$ cat config.mk
export PLATFORM = asap7
export DESIGN_NAME = line_buffer_ctrl
export DESIGN_NICKNAME = d
export VERILOG_FILES = /design/src/rtl/line_buffer_ctrl.sv
export SDC_FILE = /design/constraint.sdc
export NUM_CORES = 1
export LEC_CHECK = 0
export BUFFER_PORTS_ARGS = -buffer_cell BUFx2_ASAP7_75t_R
export CAP_MARGIN = 20
export CORE_ASPECT_RATIO = 0.5
export CORE_MARGIN = 3
export CORE_UTILIZATION = 42
export CORNER = TC
export CTS_BUF_LIST = BUFx8_ASAP7_75t_R
export DETAILED_ROUTE_END_ITERATION = 8
export GPL_TIMING_DRIVEN = 0
export PLACE_DENSITY = 0.83
export SLEW_MARGIN = 15
export SYNTH_ARGS = -nofsm -noshare
export SYNTH_HDL_FRONTEND = slang
export SYNTH_SLANG_ARGS = --single-unit
$ cat constraint.sdc
# times in ps, capacitances in fF
create_clock -name Clock -period 299 [get_ports Clock]
set_input_delay 44.85 -clock Clock [delete_from_list [all_inputs] [get_ports Clock]]
set_output_delay 44.85 -clock Clock [all_outputs]
set_load 1 [all_outputs]
$ cat src/rtl/line_buffer_ctrl.sv
// line_buffer_ctrl
//   Ping-pong controller for two RGB line buffers. The write side fills one
//   bank from a valid/ready pixel stream. The read side streams the other,
//   full bank out on request. The banks' registered read data is muxed back
//   into a single output stream.
//
// Ports
//   Clock, Reset          single clock, synchronous active-high reset
//   PixIn/PixValid/PixReady   write-side pixel stream (valid/ready)
//   RdStart               one-cycle request to stream one line out
//   RdBusy                read sequence in progress
//   Underrun              one-cycle pulse: RdStart while no full bank is ready
//   PixOut/PixOutValid    read-side pixel stream
//   Addr0/1, WE0/1, RE0/1, BufferIn0/1   per-bank control and write data
//   Buf0OutR/G/B, Buf1OutR/G/B           registered bank read data
//   UnderrunCnt           saturating underrun counter (LBC_UNDERRUN_CNT_EN only)
//
// Build option
//   LBC_UNDERRUN_CNT_EN   adds the UnderrunCnt[15:0] output and its counter.
module line_buffer_ctrl #(
  parameter int LINE_LEN = 80,
  parameter int ADDR_W   = 7,
  parameter int DATA_W   = 24
) (
  input  logic              Clock,
  input  logic              Reset,
  input  logic [DATA_W-1:0] PixIn,
  input  logic              PixValid,
  output logic              PixReady,
  input  logic              RdStart,
  output logic              RdBusy,
  output logic              Underrun,
  output logic [DATA_W-1:0] PixOut,
  output logic              PixOutValid,
  output logic [ADDR_W-1:0] Addr0,
  output logic [ADDR_W-1:0] Addr1,
  output logic              WE0,
  output logic              WE1,
  output logic              RE0,
  output logic              RE1,
  output logic [DATA_W-1:0] BufferIn0,
  output logic [DATA_W-1:0] BufferIn1,
  input  logic [7:0]        Buf0OutR,
  input  logic [7:0]        Buf0OutG,
  input  logic [7:0]        Buf0OutB,
  input  logic [7:0]        Buf1OutR,
  input  logic [7:0]        Buf1OutG,
  input  logic [7:0]        Buf1OutB
`ifdef LBC_UNDERRUN_CNT_EN
  ,
  output logic [15:0]       UnderrunCnt
`endif
);

  typedef enum logic {RD_IDLE, RD_ACTIVE} rd_state_t;

  localparam logic [ADDR_W-1:0] LAST = ADDR_W'(LINE_LEN - 1);

  rd_state_t         rd_state, rd_state_nxt;
  logic              wr_bank, rd_bank, bank_pipe, valid_pipe, underrun_q;
  logic [ADDR_W-1:0] wr_addr, rd_addr;
  logic [1:0]        full, full_nxt;

  logic wr_fire, wr_last, rd_active, rd_last, start_ok, underrun_nxt;

  assign PixReady  = !full[wr_bank];
  assign wr_fire   = PixValid && PixReady;
  assign wr_last   = wr_fire && (wr_addr == LAST);
  assign rd_active = (rd_state == RD_ACTIVE);
  assign rd_last   = rd_active && (rd_addr == LAST);
  assign start_ok     = !rd_active && RdStart && full[rd_bank];
  assign underrun_nxt = !rd_active && RdStart && !full[rd_bank];

  assign RdBusy      = rd_active;
  assign Underrun    = underrun_q;
  assign PixOutValid = valid_pipe;
  assign BufferIn0   = PixIn;
  assign BufferIn1   = PixIn;

  always_comb begin
    rd_state_nxt = rd_state;
    case (rd_state)
      RD_IDLE:   if (start_ok) rd_state_nxt = RD_ACTIVE;
      RD_ACTIVE: if (rd_last)  rd_state_nxt = RD_IDLE;
      default:   rd_state_nxt = RD_IDLE;
    endcase
  end

  // The written bank is never full and the read bank is always full, so a
  // bank never sees a write and a read in the same cycle.
  always_comb begin
    Addr0 = '0;
    Addr1 = '0;
    WE0   = 1'b0;
    WE1   = 1'b0;
    RE0   = 1'b0;
    RE1   = 1'b0;
    if (wr_fire) begin
      if (wr_bank) begin WE1 = 1'b1; Addr1 = wr_addr; end
      else         begin WE0 = 1'b1; Addr0 = wr_addr; end
    end
    if (rd_active) begin
      if (rd_bank) begin RE1 = 1'b1; Addr1 = rd_addr; end
      else         begin RE0 = 1'b1; Addr0 = rd_addr; end
    end
  end

  // A final write and a final read in the same cycle hit different banks,
  // so the set and the clear both apply.
  always_comb begin
    full_nxt = full;
    if (wr_last) full_nxt[wr_bank] = 1'b1;
    if (rd_last) full_nxt[rd_bank] = 1'b0;
  end

  always_comb begin
    PixOut = '0;
    if (bank_pipe) PixOut = {Buf1OutR, Buf1OutG, Buf1OutB};
    else           PixOut = {Buf0OutR, Buf0OutG, Buf0OutB};
  end

  always_ff @(posedge Clock) begin
    if (Reset) begin
      rd_state   <= RD_IDLE;
      wr_bank    <= 1'b0;
      rd_bank    <= 1'b0;
      wr_addr    <= '0;
      rd_addr    <= '0;
      full       <= '0;
      valid_pipe <= 1'b0;
      bank_pipe  <= 1'b0;
      underrun_q <= 1'b0;
    end else begin
      rd_state   <= rd_state_nxt;
      full       <= full_nxt;
      underrun_q <= underrun_nxt;
      valid_pipe <= rd_active;
      bank_pipe  <= rd_bank;
      if (wr_fire) begin
        if (wr_last) begin
          wr_addr <= '0;
          wr_bank <= !wr_bank;
        end else begin
          wr_addr <= wr_addr + 1'b1;
        end
      end
      if (start_ok) begin
        rd_addr <= '0;
      end else if (rd_active) begin
        if (rd_last) begin
          rd_addr <= '0;
          rd_bank <= !rd_bank;
        end else begin
          rd_addr <= rd_addr + 1'b1;
        end
      end
    end
  end

`ifdef LBC_UNDERRUN_CNT_EN
  always_ff @(posedge Clock) begin
    if (Reset)                                 UnderrunCnt <= '0;
    else if (underrun_nxt && UnderrunCnt != '1) UnderrunCnt <= UnderrunCnt + 1'b1;
  end
`endif

endmodule

# After elaboration in Yosys (flattened, before gate mapping)
# Cells that the tools add are included.
[word_totals]
ff_bits = 22
wordCells = 70
[classes]
n_addsub = 2
order_cmp = 4
n_eq_ne = 2
muxes = 32
n_bitwise = 5
reduce_logical = 16
[op_table]
columns = ["cell", "n"]
rows = [
  ["$mux W7", 10],
  ["$mux W24", 1],
  ["$mux W1", 16],
  ["$add A7 B1 Y7 const B", 2],
  ["$eq A7 B7 Y1 const B", 2],
  ["$logic_and A1 B1 Y1", 8],
  ["$logic_not A1 Y1", 5],
  ["$lt A1 B2 Y1 const B", 2],
  ["$mux W2", 2],
  ["$reduce_and A3 Y1", 1],
  ["$and A2 B2 Y2", 1],
  ["$demux W1 S1", 2],
  ["$ge A1 B1 Y1 const B", 2],
  ["$not A1 Y1", 2],
  ["$not A2 Y2", 1],
  ["$or A2 B2 Y2", 1],
  ["$pmux W1 S2", 1],
  ["$reduce_and A2 Y1", 1],
  ["$reduce_or A2 Y1", 1],
]

# Longest topological paths before layout
# Gate-level depths: netlist of the first run.
[depth]
depth_word = 8
mapped_depth = 6
depth_no_buf = 5

# Least setup slack after synthesis of the first run
# OpenSTA, ideal clock, no wires.
[synth_timing]
kind = "reg-to-reg"
from = "register rd_addr[1]"
to = "register rd_bank"
setup_time_ps = 16.1
arrival_time_ps = 235.7
setup_slack_ps = 47.2
path_stages_with_launch = 6
period_less_slack_ps = 251.8
path_cell_list = "DFFHQNx1 -> OR4x2 -> NOR2x2 -> AND4x2 -> XNOR2x1 -> AND2x4"
[synth_between]
elab_chain_len = 3
[synth_lines]
columns = ["item", "line_no", "source"]
rows = [
  ["from (decl)", "61", "logic [ADDR_W-1:0] wr_addr, rd_addr;"],
  ["from (signal assigned)", "154", "rd_addr <= rd_addr + 1'b1;"],
  ["$eq A7 B7 Y1", "70", "assign rd_last = rd_active && (rd_addr == LAST);"],
  ["$logic_and A1 B1 Y1", "70", ""],
  ["$reduce_and A3 Y1 (no source line)", "n/a", ""],
  ["to (signal assigned)", "152", "rd_bank <= !rd_bank;"],
  ["to (decl)", "60", "logic wr_bank, rd_bank, bank_pipe, valid_pipe, underrun_q;"],
]
# No other way between the ends.
# A chain may end at the register's enable or synchronous reset.

# Worst setup path after layout of the first run
[layout_timing]
from = "register full[1]"
to = "output Addr1[5]"
[layout_between]
elab_chain_len = 7
[layout_lines]
columns = ["item", "line_no", "source"]
rows = [
  ["from (decl)", "62", "logic [1:0] full, full_nxt;"],
  ["from (signal assigned)", "135", "full <= full_nxt;"],
  ["$mux W1 (not written as such) (*) (2 in a row)", "66", "assign PixReady = !full[wr_bank];"],
  ["$logic_not A1 Y1 (*)", "66", ""],
  ["$logic_and A1 B1 Y1 (*)", "67", "assign wr_fire = PixValid && PixReady;"],
  ["$mux W7 (*)", "98", "if (wr_fire) begin"],
  ["$mux W7", "103", "if (rd_bank) begin RE1 = 1'b1; Addr1 = rd_addr; end"],
  ["$mux W7 (*)", "102", "if (rd_active) begin"],
  ["to (decl)", "36", "output logic [ADDR_W-1:0] Addr1,"],
]
# Every way passes the cells marked *; elsewhere a longest branch is shown, timed or not. The select of a mux whose other input is x is not followed.

==> impl_summary.txt, run 1 <==
----------------------------------------------------
[Status]
  Outcome ... finished clean

[Clock tree]
  Clock tree from TritonCTS ... done
  CTS clock-pin slew for the worst setup and hold paths ... 17 ps
  Number of buffers inserted during clock tree synthesis ... 3
  Root Buffer Master ... BUFx8
  Number of sinks handled by clock tree synthesis ... 22
  Insertion delay to the later sink of the worst-skew pair ... 45 ps
  Count of hold-fix buffers inserted at cts ... 0
  Number of buffers between clock root and the deepest sink ... 2
  H-tree depth ... 1

[Setup path]
  Ordered cell list for the critical path ... INVx1 > OR3x2 > INVx1 > AND3x1 > AO21x1 > BUFx2
  Library cell contributing the largest single delay on the critical path ... DFFHQNx1
  Kind of start point of the critical path ... flop
  Buffers plus inverters on the worst setup path ... 3
  Depth of the worst register-to-register path ... 5
  Most frequent cell on the critical path ... INVx1
  Kind of end point of the critical path ... primary output
  Maximum fanout encountered on the critical timing path ... 7
  Worst endpoint data arrival time ... 244 ps
  Count of cell instances traversed by the critical path ... 6
  Setup CP Type ... reg2out
  Largest stage delay on the critical path ... 57 ps
  Crit path required time ... 254 ps
  Family with the most delay on the worst path ... simple AND/OR/NAND/NOR gates

[STA]
  Max Clock Freq ... 3460 MHz
  Relative slew margins ... 0.773
  RSZ-0062 raised after global routing ... no
  Number of hold violations in the final report ... 0
  Worst-case hold slack ... 21.3 ps
  Setup clock skew after layout ... 1.84 ps
  Number of endpoints failing setup at the final stage ... 0
  Setup total negative slack ... 0 ps
  Final count of pins violating max slew ... 0
  Transition time of the tightest slew-check pin ... 72.7 ps
  Post-route minimum period ... 289 ps
  Ratio of final minimum period to clock period ... 0.968

[Detailed routing]
  First drt pass iteration count ... 2
  Remaining DRCs ... 0
  Mean routed wirelength per cell ... 2.50 um
  Average vias per placed instance ... 6.16
  Via count ... 2730
  Residual antenna-violating net count after detailed routing ... 0
  Number of DRC markers after the initial detailed-route iteration ... 44
  Final WL ... 1110 um

[Finish]
  Area growth syn-to-layout ... 47.5%
  Commonest non-fill, non-tap cell in the layout ... BUFx2
  Fraction of final layout cells with drive strength greater than 1 ... 0.652
  Antenna cells ... 0
  End-of-flow core utilization ... 0.683
  Layout Cells excl Fill ... 443
  Leading cell types in the layout, fill and taps excluded ... BUFx2 (199), AND2x2 (29), AO21x1 (27)
  # nets final ... 482

[Synthesis]
  Dominant combinational cell family by area after synthesis ... simple AND/OR/NAND/NOR gates
  Area share of and/or/nand/nor cells after synthesis ... 0.313
  Post-Syn Nets ... 331
  Dominant synthesized flop cell ... DFFHQNx1
  Fraction of the mapped netlist area in compound gates ... 0.217
  Synth Cell Area ... 26.7 um^2
  Arithmetic-cell share of the synthesized area counting full adders, half adders and majority gates ... 0
  Per-instance average area after synthesis ... 0.105 um^2
  Xor and xnor fraction of the mapped netlist area ... 0.0246
  Async S/R FF share, synth ... 0
  Synth warn ... 1
  Proportion of synthesized chip area in sequential cells ... 0.240
  Number of distinct standard cells referenced by the synthesized netlist ... 29
  Post-synthesis sequential element count ... 22
  Post-synthesis instance total ... 255

[Power and ir drop]
  Max rail drop VDD ... 0.00319 V
  Leakage dissipation ... 39.0 nW
  Power per cell area ... 5710 nW/um^2

[Global route]
  Total overflow reported by the global router ... 0
  Wire length of the first global-routing pass ... 1560 um
  Number of global-route vias before repair ... 2629
  Total routing usage reported by global routing ... 0.0629
  Maximum number of pins on one net before global-route repair ... 13

[Die]
  Core box area ... 57.6 um^2
  Die area ... 201 um^2
  Die H ... 11.6 um
  Effective utilization at floorplan ... 0.463
  X dimension of the die ... 17.3 um
  Std-Cell Rows ... 19
  Number of top-level pins ... 170

[Placed design]
  Placed insts ... 437
  Half-perimeter wire length after detailed placement ... 1020 um
  Final weighted congestion in routability-driven placement ... 0.533
  Count of port buffers added during placement ... 144

[Min path]
  Worst hold path stage count ... 2
  Min-Delay Path Class ... in2reg

[Flow run]
  Maxcap violations ... 0

----------------------------------------------------
Yosys cell counts (2+ instances only):
library cell	number	area, um^2
XNOR2x2	2	0.321
OR4x2	2	0.233
AOI221x1	2	0.408
INVx1	20	0.875
OR4x1	5	0.510
NOR2x1	7	0.612
AOI21x1	2	0.233
AO21x1	27	2.36
AND3x1	12	1.05
OAI21x1	15	1.75
BUFx2	56	4.08
OR3x1	20	1.75
NAND2x1	12	1.05
DFFHQNx1	22	6.42
AND2x2	29	2.54
OA21x2	9	0.919
repair_timing:
item,4_1_cts,5_1_grt
setup buffers,2,1
resized for setup,4,2
pin swaps,1,0
endpoints found under the setup margin,15,9
power breakdown:
group,switching [W],leakage (nW),internal (W),total [W]
clock,0.0000283,0.955,0.0000454,0.0000737
combinational,0.0000211,33.2,0.0000401,0.0000612
sequential,0.00000141,4.83,0.0000886,0.0000900
routing by layer:
layer | global-route usage | part of all wire | routed length [um]
M7 | 0 | 0 | 0
M6 | 0 | 0 | 0
M5 | 0.0637 | 0.18 | 196
M4 | 0.0442 | 0.14 | 160
M3 | 0.118 | 0.41 | 455
M2 | 0.0889 | 0.26 | 293
state kept, by name, indices dropped and copies added (netlist names):
register,flops
rd_bank,1
rd_addr,7
RdBusy,1
bank_pipe,1
Underrun,1
wr_addr,7
wr_bank,1
full,2
PixOutValid,1
final timing paths:
check,from,endpoint,slack [ps]
setup / recovery,full[1],Addr1[5],10
hold / removal,Reset,PixOutValid,21
setup reg to reg,rd_addr[1],rd_bank,33
hold reg to reg,full[0],full[0],64
stage by stage:
| stage | area (um^2) | setup slack [ps] | total power, W |
|---|---|---|---|
| after detailed placement | 38.3 | 13.8 | 0.000155 |
| final | 39.4 | 9.68 | 0.000225 |
| after global placement | 38.3 | 16.3 | 0.000154 |
| after CTS | 39.2 | 5.05 | 0.000226 |
| after global routing | 39.4 | 2.07 | 0.000231 |
| after floorplan | 26.7 | 47.2 | 0.000122 |
cell families after synthesis:
logic type / count (synthesis)
compound gates: 56
simple gates: 92
flops: 22
buf+inv: 81
xor+xnor: 4
layout make-up:
class | instances | area [um^2]
flip-flops and latches | 22 | 6.42
inverters | 21 | 0.977
clock buffers | 4 | 0.700
well taps | 38 | 1.11
plain buffers | 59 | 4.46
multi-input cells | 152 | 14.9
fillers | 327 | 18.3
repair buffers | 147 | 10.8
Note: power is estimated with default switching activity, not from simulation.
==> run 2, diff against run 1 <==
--- a/config.mk
+++ b/config.mk
@@ -12,9 +12,11 @@
 export CORE_UTILIZATION = 42
 export CORNER = TC
 export CTS_BUF_LIST = BUFx8_ASAP7_75t_R
+export CTS_CLUSTER_SIZE = 25
 export DETAILED_ROUTE_END_ITERATION = 8
 export GPL_TIMING_DRIVEN = 0
 export PLACE_DENSITY = 0.83
+export REMOVE_ABC_BUFFERS = 1
 export SLEW_MARGIN = 15
 export SYNTH_ARGS = -nofsm -noshare
 export SYNTH_HDL_FRONTEND = slang
==> run 2 against run 1 <==
Clock-buffer cell count stayed put. Register-to-register slack got worse by 14 ps. Global-route usage decreased by 1.2 points. Sequential power barely moved. Worst hold slack got worse by 1.6 ps. Combinational power is 40% lower.
==> impl_summary.txt, run 2 (synthesis gave the netlist of run 1 again) <==
----------------------------------------------------
[Status]
  Outcome ... finished clean

[Min path]
  Startpoint of the lowest-slack hold path ... Reset
  Hold Crit Endpoint ... bank_pipe
  Min-Delay Path Class ... in2reg
  Worst hold path stage count ... 2

[Global route]
  Number of global-route vias before repair ... 2137
  Total routing usage reported by global routing ... 0.0511
  Wire length of the first global-routing pass ... 1280 um
  Maximum number of pins on one net before global-route repair ... 26
  Total overflow reported by the global router ... 0

[Setup path]
  Worst endpoint data arrival time ... 244 ps
  Worst reg2reg path endpoint ... rd_bank
  Library cell contributing the largest single delay on the critical path ... DFFHQNx2
  Kind of end point of the critical path ... primary output
  Ordered cell list for the critical path ... OR2x4 > INVx2 > OR3x1 > OAI21x1 > BUFx2
  Crit path required time ... 254 ps
  FF-to-FF Start ... RdBusy
  Kind of start point of the critical path ... flop
  Reg-to-reg setup timing slack ... 20 ps
  Largest stage delay on the critical path ... 70 ps
  Setup CP Type ... reg2out
  Maximum fanout encountered on the critical timing path ... 8
  Depth of the worst register-to-register path ... 6

[Clock tree]
  Number of sinks handled by clock tree synthesis ... 22
  CTS clock-pin slew for the worst setup and hold paths ... 16 ps
  Number of buffers between clock root and the deepest sink ... 2
  Root Buffer Master ... BUFx8
  Count of hold-fix buffers inserted at cts ... 0
  Number of buffers inserted during clock tree synthesis ... 3
  Insertion delay to the later sink of the worst-skew pair ... 45 ps
  H-tree depth ... 1
  Clock tree from TritonCTS ... done

[Detailed routing]
  Mean routed wirelength per cell ... 2.69 um
  Average vias per placed instance ... 6.82
  Residual antenna-violating net count after detailed routing ... 0
  Final WL ... 919 um
  First drt pass iteration count ... 4
  Number of DRC markers after the initial detailed-route iteration ... 28
  Via count ... 2332
  Remaining DRCs ... 0

[Power and ir drop]
  Leakage dissipation ... 31.6 nW
  Power per cell area ... 6250 nW/um^2
  Max rail drop VDD ... 0.00328 V

[STA]
  Relative slew margins ... 0.727
  Number of hold violations in the final report ... 0
  Number of endpoints failing setup at the final stage ... 0
  Worst-case hold slack ... 19.7 ps
  RSZ-0062 raised after global routing ... no
  Setup total negative slack ... 0 ps
  Ratio of final minimum period to clock period ... 0.967
  Post-route minimum period ... 289 ps
  Setup clock skew after layout ... 1.36 ps
  Max Clock Freq ... 3460 MHz
  Transition time of the tightest slew-check pin ... 87.3 ps
  Final count of pins violating max slew ... 0

[Die]
  Die H ... 11.6 um
  Std-Cell Rows ... 19
  Die area ... 201 um^2
  X dimension of the die ... 17.3 um
  Effective utilization at floorplan ... 0.463
  Core box area ... 57.6 um^2
  Number of top-level pins ... 170

[Placed design]
  Half-perimeter wire length after detailed placement ... 789 um
  Count of port buffers added during placement ... 97
  Final weighted congestion in routability-driven placement ... 0.558
  Instance area at placement ... 30.3 um^2

[Finish]
  Largest registers ... rd_addr (7), wr_addr (7), full (2)
  Leading cell types in the layout, fill and taps excluded ... BUFx2 (97), AND2x2 (29), AO21x1 (27)
  # nets final ... 381
  Commonest non-fill, non-tap cell in the layout ... BUFx2
  Fraction of final layout cells with drive strength greater than 1 ... 0.546
  Area growth syn-to-layout ... 19.6%
  Antenna cells ... 0
  Final design area excluding fillers ... 31.9 um^2

[Flow run]
  Maxcap violations ... 0

----------------------------------------------------
-- run 2: cell types whose count changed in the layout (fill, tap and decap cells not counted), sizes merged --
cell  previous run  this run
BUF            210       109
-- run 2: report_power, final --
part / internal, W / switching, W
combinational: 0.0000238 / 0.0000129
sequential: 0.0000887 / 0.00000140
clock: 0.0000454 / 0.0000272
-- run 2: worst max-delay path: cells and delay by family, from the launching register on --
| kind | cells | cell delay (ps) |
|---|---|---|
| AND/OR/NAND/NOR | 2 | 72 |
| flip-flops | 1 | 70 |
| buffers and inverters | 2 | 44 |
| AO/OA/AOI/OAI | 1 | 12 |
-- run 2: worst max path at each step --
stage | cells after the start | end | from
after global placement | 3 | PixOut[23] | bank_pipe
after floorplan | 5 | Addr0[4] | RdBusy
final | 5 | Addr1[3] | rd_bank
after global routing | 5 | Addr1[3] | rd_bank
after detailed placement | 3 | PixOut[23] | bank_pipe
after CTS | 5 | Addr1[5] | wr_bank
-- run 2: timing repair --
item,CTS,global route
pin swaps,1,0
gates resized for setup,8,0
setup endpoints to repair,39,18
setup buffers,6,2
-- run 2: layout make-up --
cell class,instances,area [um^2]
Clock buffer,4,0.700
Fill cell,336,25.7
Inverter,21,0.977
Multi-Input combinational cell,152,14.9
Sequential cell,22,6.46
Tap cell,38,1.11
Timing Repair Buffer,105,7.80
-- run 2: metal layers --
layer / part of all wire / global-route usage / wire [um] / up-vias
M3: 0.32 / 0.0720 / 297 / 177
M6: 0.047 / 0.0231 / 43 / 10
M1: - / - / - / 888
M4: 0.19 / 0.0484 / 178 / 92
M5: 0.091 / 0.0222 / 84 / 42
M2: 0.34 / 0.0997 / 314 / 1123
M7: 0 / 0 / 0 / -
-- run 2: metrics by stage --
| stage | power [W] | setup WS, ps | util | instances |
|---|---|---|---|---|
| 2_1_floorplan | 0.000109 | 25.9 | - | 195 |
| 3_3_place_gp | 0.000130 | -26.5 | 0.526 | 330 |
| 3_5_place_dp | 0.000130 | -29.3 | 0.526 | 330 |
| 4_1_cts | 0.000201 | 5.34 | 0.550 | 340 |
| 5_1_grt | 0.000205 | 2.16 | 0.554 | 342 |
| 6_report | 0.000199 | 9.93 | 0.554 | 342 |
==> run 3, diff against run 2 <==
--- a/config.mk
+++ b/config.mk
@@ -14,8 +14,8 @@
 export CTS_BUF_LIST = BUFx8_ASAP7_75t_R
 export CTS_CLUSTER_SIZE = 25
 export DETAILED_ROUTE_END_ITERATION = 8
-export GPL_TIMING_DRIVEN = 0
-export PLACE_DENSITY = 0.83
+export GPL_TIMING_DRIVEN = 1
+export PLACE_DENSITY_LB_ADDON = 0.12
 export REMOVE_ABC_BUFFERS = 1
 export SLEW_MARGIN = 15
 export SYNTH_ARGS = -nofsm -noshare
==> run 3 against run 2 <==
Fmax fell by 0.33%. Wire length up 6.6%. First-iteration DRC count is 18% higher. Combinational power about the same. Die area did not move. Clock-buffer cell count decreased by 1. Global-route usage rose by 0.34 points. Via count increased by 3.6%. Critical endpoint is now Addr0[3].
==> impl_summary.txt, run 3 (synthesis gave the netlist of run 1 again) <==
----------------------------------------------------
[Die]
  Number of top-level pins ... 170
  Die area ... 201 um^2
  Core box area ... 57.6 um^2
  Effective utilization at floorplan ... 0.463
  X dimension of the die ... 17.3 um
  Die H ... 11.6 um
  Std-Cell Rows ... 19

[Finish]
  Leading cell types in the layout, fill and taps excluded ... BUFx2 (97), AND2x2 (29), AO21x1 (27)
  Fraction of final layout cells with drive strength greater than 1 ... 0.549
  # nets final ... 385
  Filler cell count in the final layout ... 314
  Largest registers ... rd_addr (7), wr_addr (7), full (2)
  Area growth syn-to-layout ... 20.5%
  Layout Cells excl Fill ... 346
  Commonest non-fill, non-tap cell in the layout ... BUFx2
  Antenna cells ... 0

[Global route]
  Number of global-route vias before repair ... 2092
  Total routing usage reported by global routing ... 0.0545
  Maximum number of pins on one net before global-route repair ... 25
  Wire length of the first global-routing pass ... 1350 um
  Total overflow reported by the global router ... 0

[Min path]
  Hold Crit Endpoint ... PixOutValid
  Worst hold path stage count ... 2
  Min-Delay Path Class ... in2reg
  Startpoint of the lowest-slack hold path ... Reset

[Setup path]
  Maximum fanout encountered on the critical timing path ... 8
  Count of cell instances traversed by the critical path ... 6
  Most frequent cell on the critical path ... INVx2
  Kind of end point of the critical path ... primary output
  FF-to-FF Start ... RdBusy
  Library cell contributing the largest single delay on the critical path ... DFFHQNx2
  Buffers plus inverters on the worst setup path ... 3
  Reg-to-reg setup timing slack ... 32 ps
  Worst reg2reg path endpoint ... rd_bank
  Setup CP Type ... reg2out
  Crit path required time ... 254 ps
  Depth of the worst register-to-register path ... 5
  Family with the most delay on the worst path ... flip-flops
  Kind of start point of the critical path ... flop
  Largest stage delay on the critical path ... 74 ps
  Worst endpoint data arrival time ... 245 ps
  Ordered cell list for the critical path ... INVx2 > NAND2x1 > INVx2 > OR3x1 > OAI21x1 > BUFx2

[STA]
  Final count of pins violating max slew ... 0
  Number of endpoints failing setup at the final stage ... 0
  Relative slew margins ... 0.518
  RSZ-0062 raised after global routing ... no
  Setup clock skew after layout ... 2.05 ps
  Number of hold violations in the final report ... 0
  Post-route minimum period ... 290 ps
  Ratio of final minimum period to clock period ... 0.970
  Transition time of the tightest slew-check pin ... 154 ps
  Setup total negative slack ... 0 ps
  Worst-case hold slack ... 19.7 ps
  Max Clock Freq ... 3450 MHz

[Clock tree]
  Insertion delay to the later sink of the worst-skew pair ... 46 ps
  Number of buffers between clock root and the deepest sink ... 2
  Number of sinks handled by clock tree synthesis ... 22
  H-tree depth ... 1
  Clock tree from TritonCTS ... done
  Number of buffers inserted during clock tree synthesis ... 3
  CTS clock-pin slew for the worst setup and hold paths ... 17 ps
  Count of hold-fix buffers inserted at cts ... 0
  Root Buffer Master ... BUFx8

[Placed design]
  Count of port buffers added during placement ... 97
  Placed insts ... 338
  Half-perimeter wire length after detailed placement ... 840 um
  Final weighted congestion in routability-driven placement ... 0.557

[Detailed routing]
  Mean routed wirelength per cell ... 2.83 um
  Residual antenna-violating net count after detailed routing ... 0
  Routed M2 length ... 353 um
  Routed length on M3 ... 292 um
  Number of DRC markers after the initial detailed-route iteration ... 33
  Via count ... 2416
  Detailed-routed wire length on M4 ... 230 um
  Remaining DRCs ... 0
  Average vias per placed instance ... 6.98
  Final WL ... 980 um
  First drt pass iteration count ... 4

[Power and ir drop]
  Overall power consumption ... 0.000193 W
  Leakage dissipation ... 32.2 nW
  Power per cell area ... 6000 nW/um^2
  Max rail drop VDD ... 0.00252 V

[Status]
  Outcome ... finished clean

[Flow run]
  Maxcap violations ... 0

----------------------------------------------------
run 3: cell type report:
| class | instances | area [um^2] | share of cell area |
|---|---|---|---|
| clock inverter | 1 | 0.0729 | 0.00227 |
| multi-input combinational | 152 | 14.9 | 0.464 |
| sequential | 22 | 6.43 | 0.200 |
| inverter | 21 | 0.977 | 0.0304 |
| timing repair buffer | 109 | 8.12 | 0.252 |
| tap | 38 | 1.11 | 0.0345 |
| clock buffer | 3 | 0.525 | 0.0163 |
run 3: timing repair:
action | in CTS | in global routing
gates resized for setup | 3 | 4
pin swaps | 0 | 1
hold endpoints to repair | 0 | 0
setup buffers | 1 | 3
setup endpoints to repair | 14 | 14
run 3: power by group:
part | internal (W) | switching (W) | leakage, nW
clock network | 0.0000357 | 0.0000305 | 0.793
registers | 0.0000885 | 0.00000145 | 4.88
logic | 0.0000239 | 0.0000131 | 26.5
total | 0.000148 | 0.0000450 | 32.2
run 3: worst max-delay path by stage:
| stage | slack, ps | start | to |
|---|---|---|---|
| finish | 9 | RdBusy | Addr0[3] |
| global route | 1 | RdBusy | Addr0[3] |
| CTS | 0.7 | RdBusy | Addr0[3] |
| detailed placement | 32 | RdBusy | rd_bank |
| global placement | 36 | RdBusy | rd_bank |
| floorplan | 26 | RdBusy | Addr0[4] |
run 3: layer usage:
layer  track usage  vias to the layer above
M2           0.110                     1190
M4          0.0659                       90
M3          0.0709                      182
M7               0                        -
M5          0.0128                       49
M1               -                      897
M6          0.0233                        8
run 3: through the flow:
stage               utilization  setup WS [ps]  cell area (um^2)
floorplan                     -           25.9              22.1
global placement          0.538           35.6              31.0
detailed placement        0.538           31.7              31.0
CTS                       0.551          0.681              31.8
global route              0.558          0.993              32.2
finish                    0.558           8.96              32.2
run 3: worst register-to-register path: cells and delay by family, from the launching register on:
family        cells  stage delay (ps)
xor+xnor          1               27
flops             1               77
simple gates      4              152
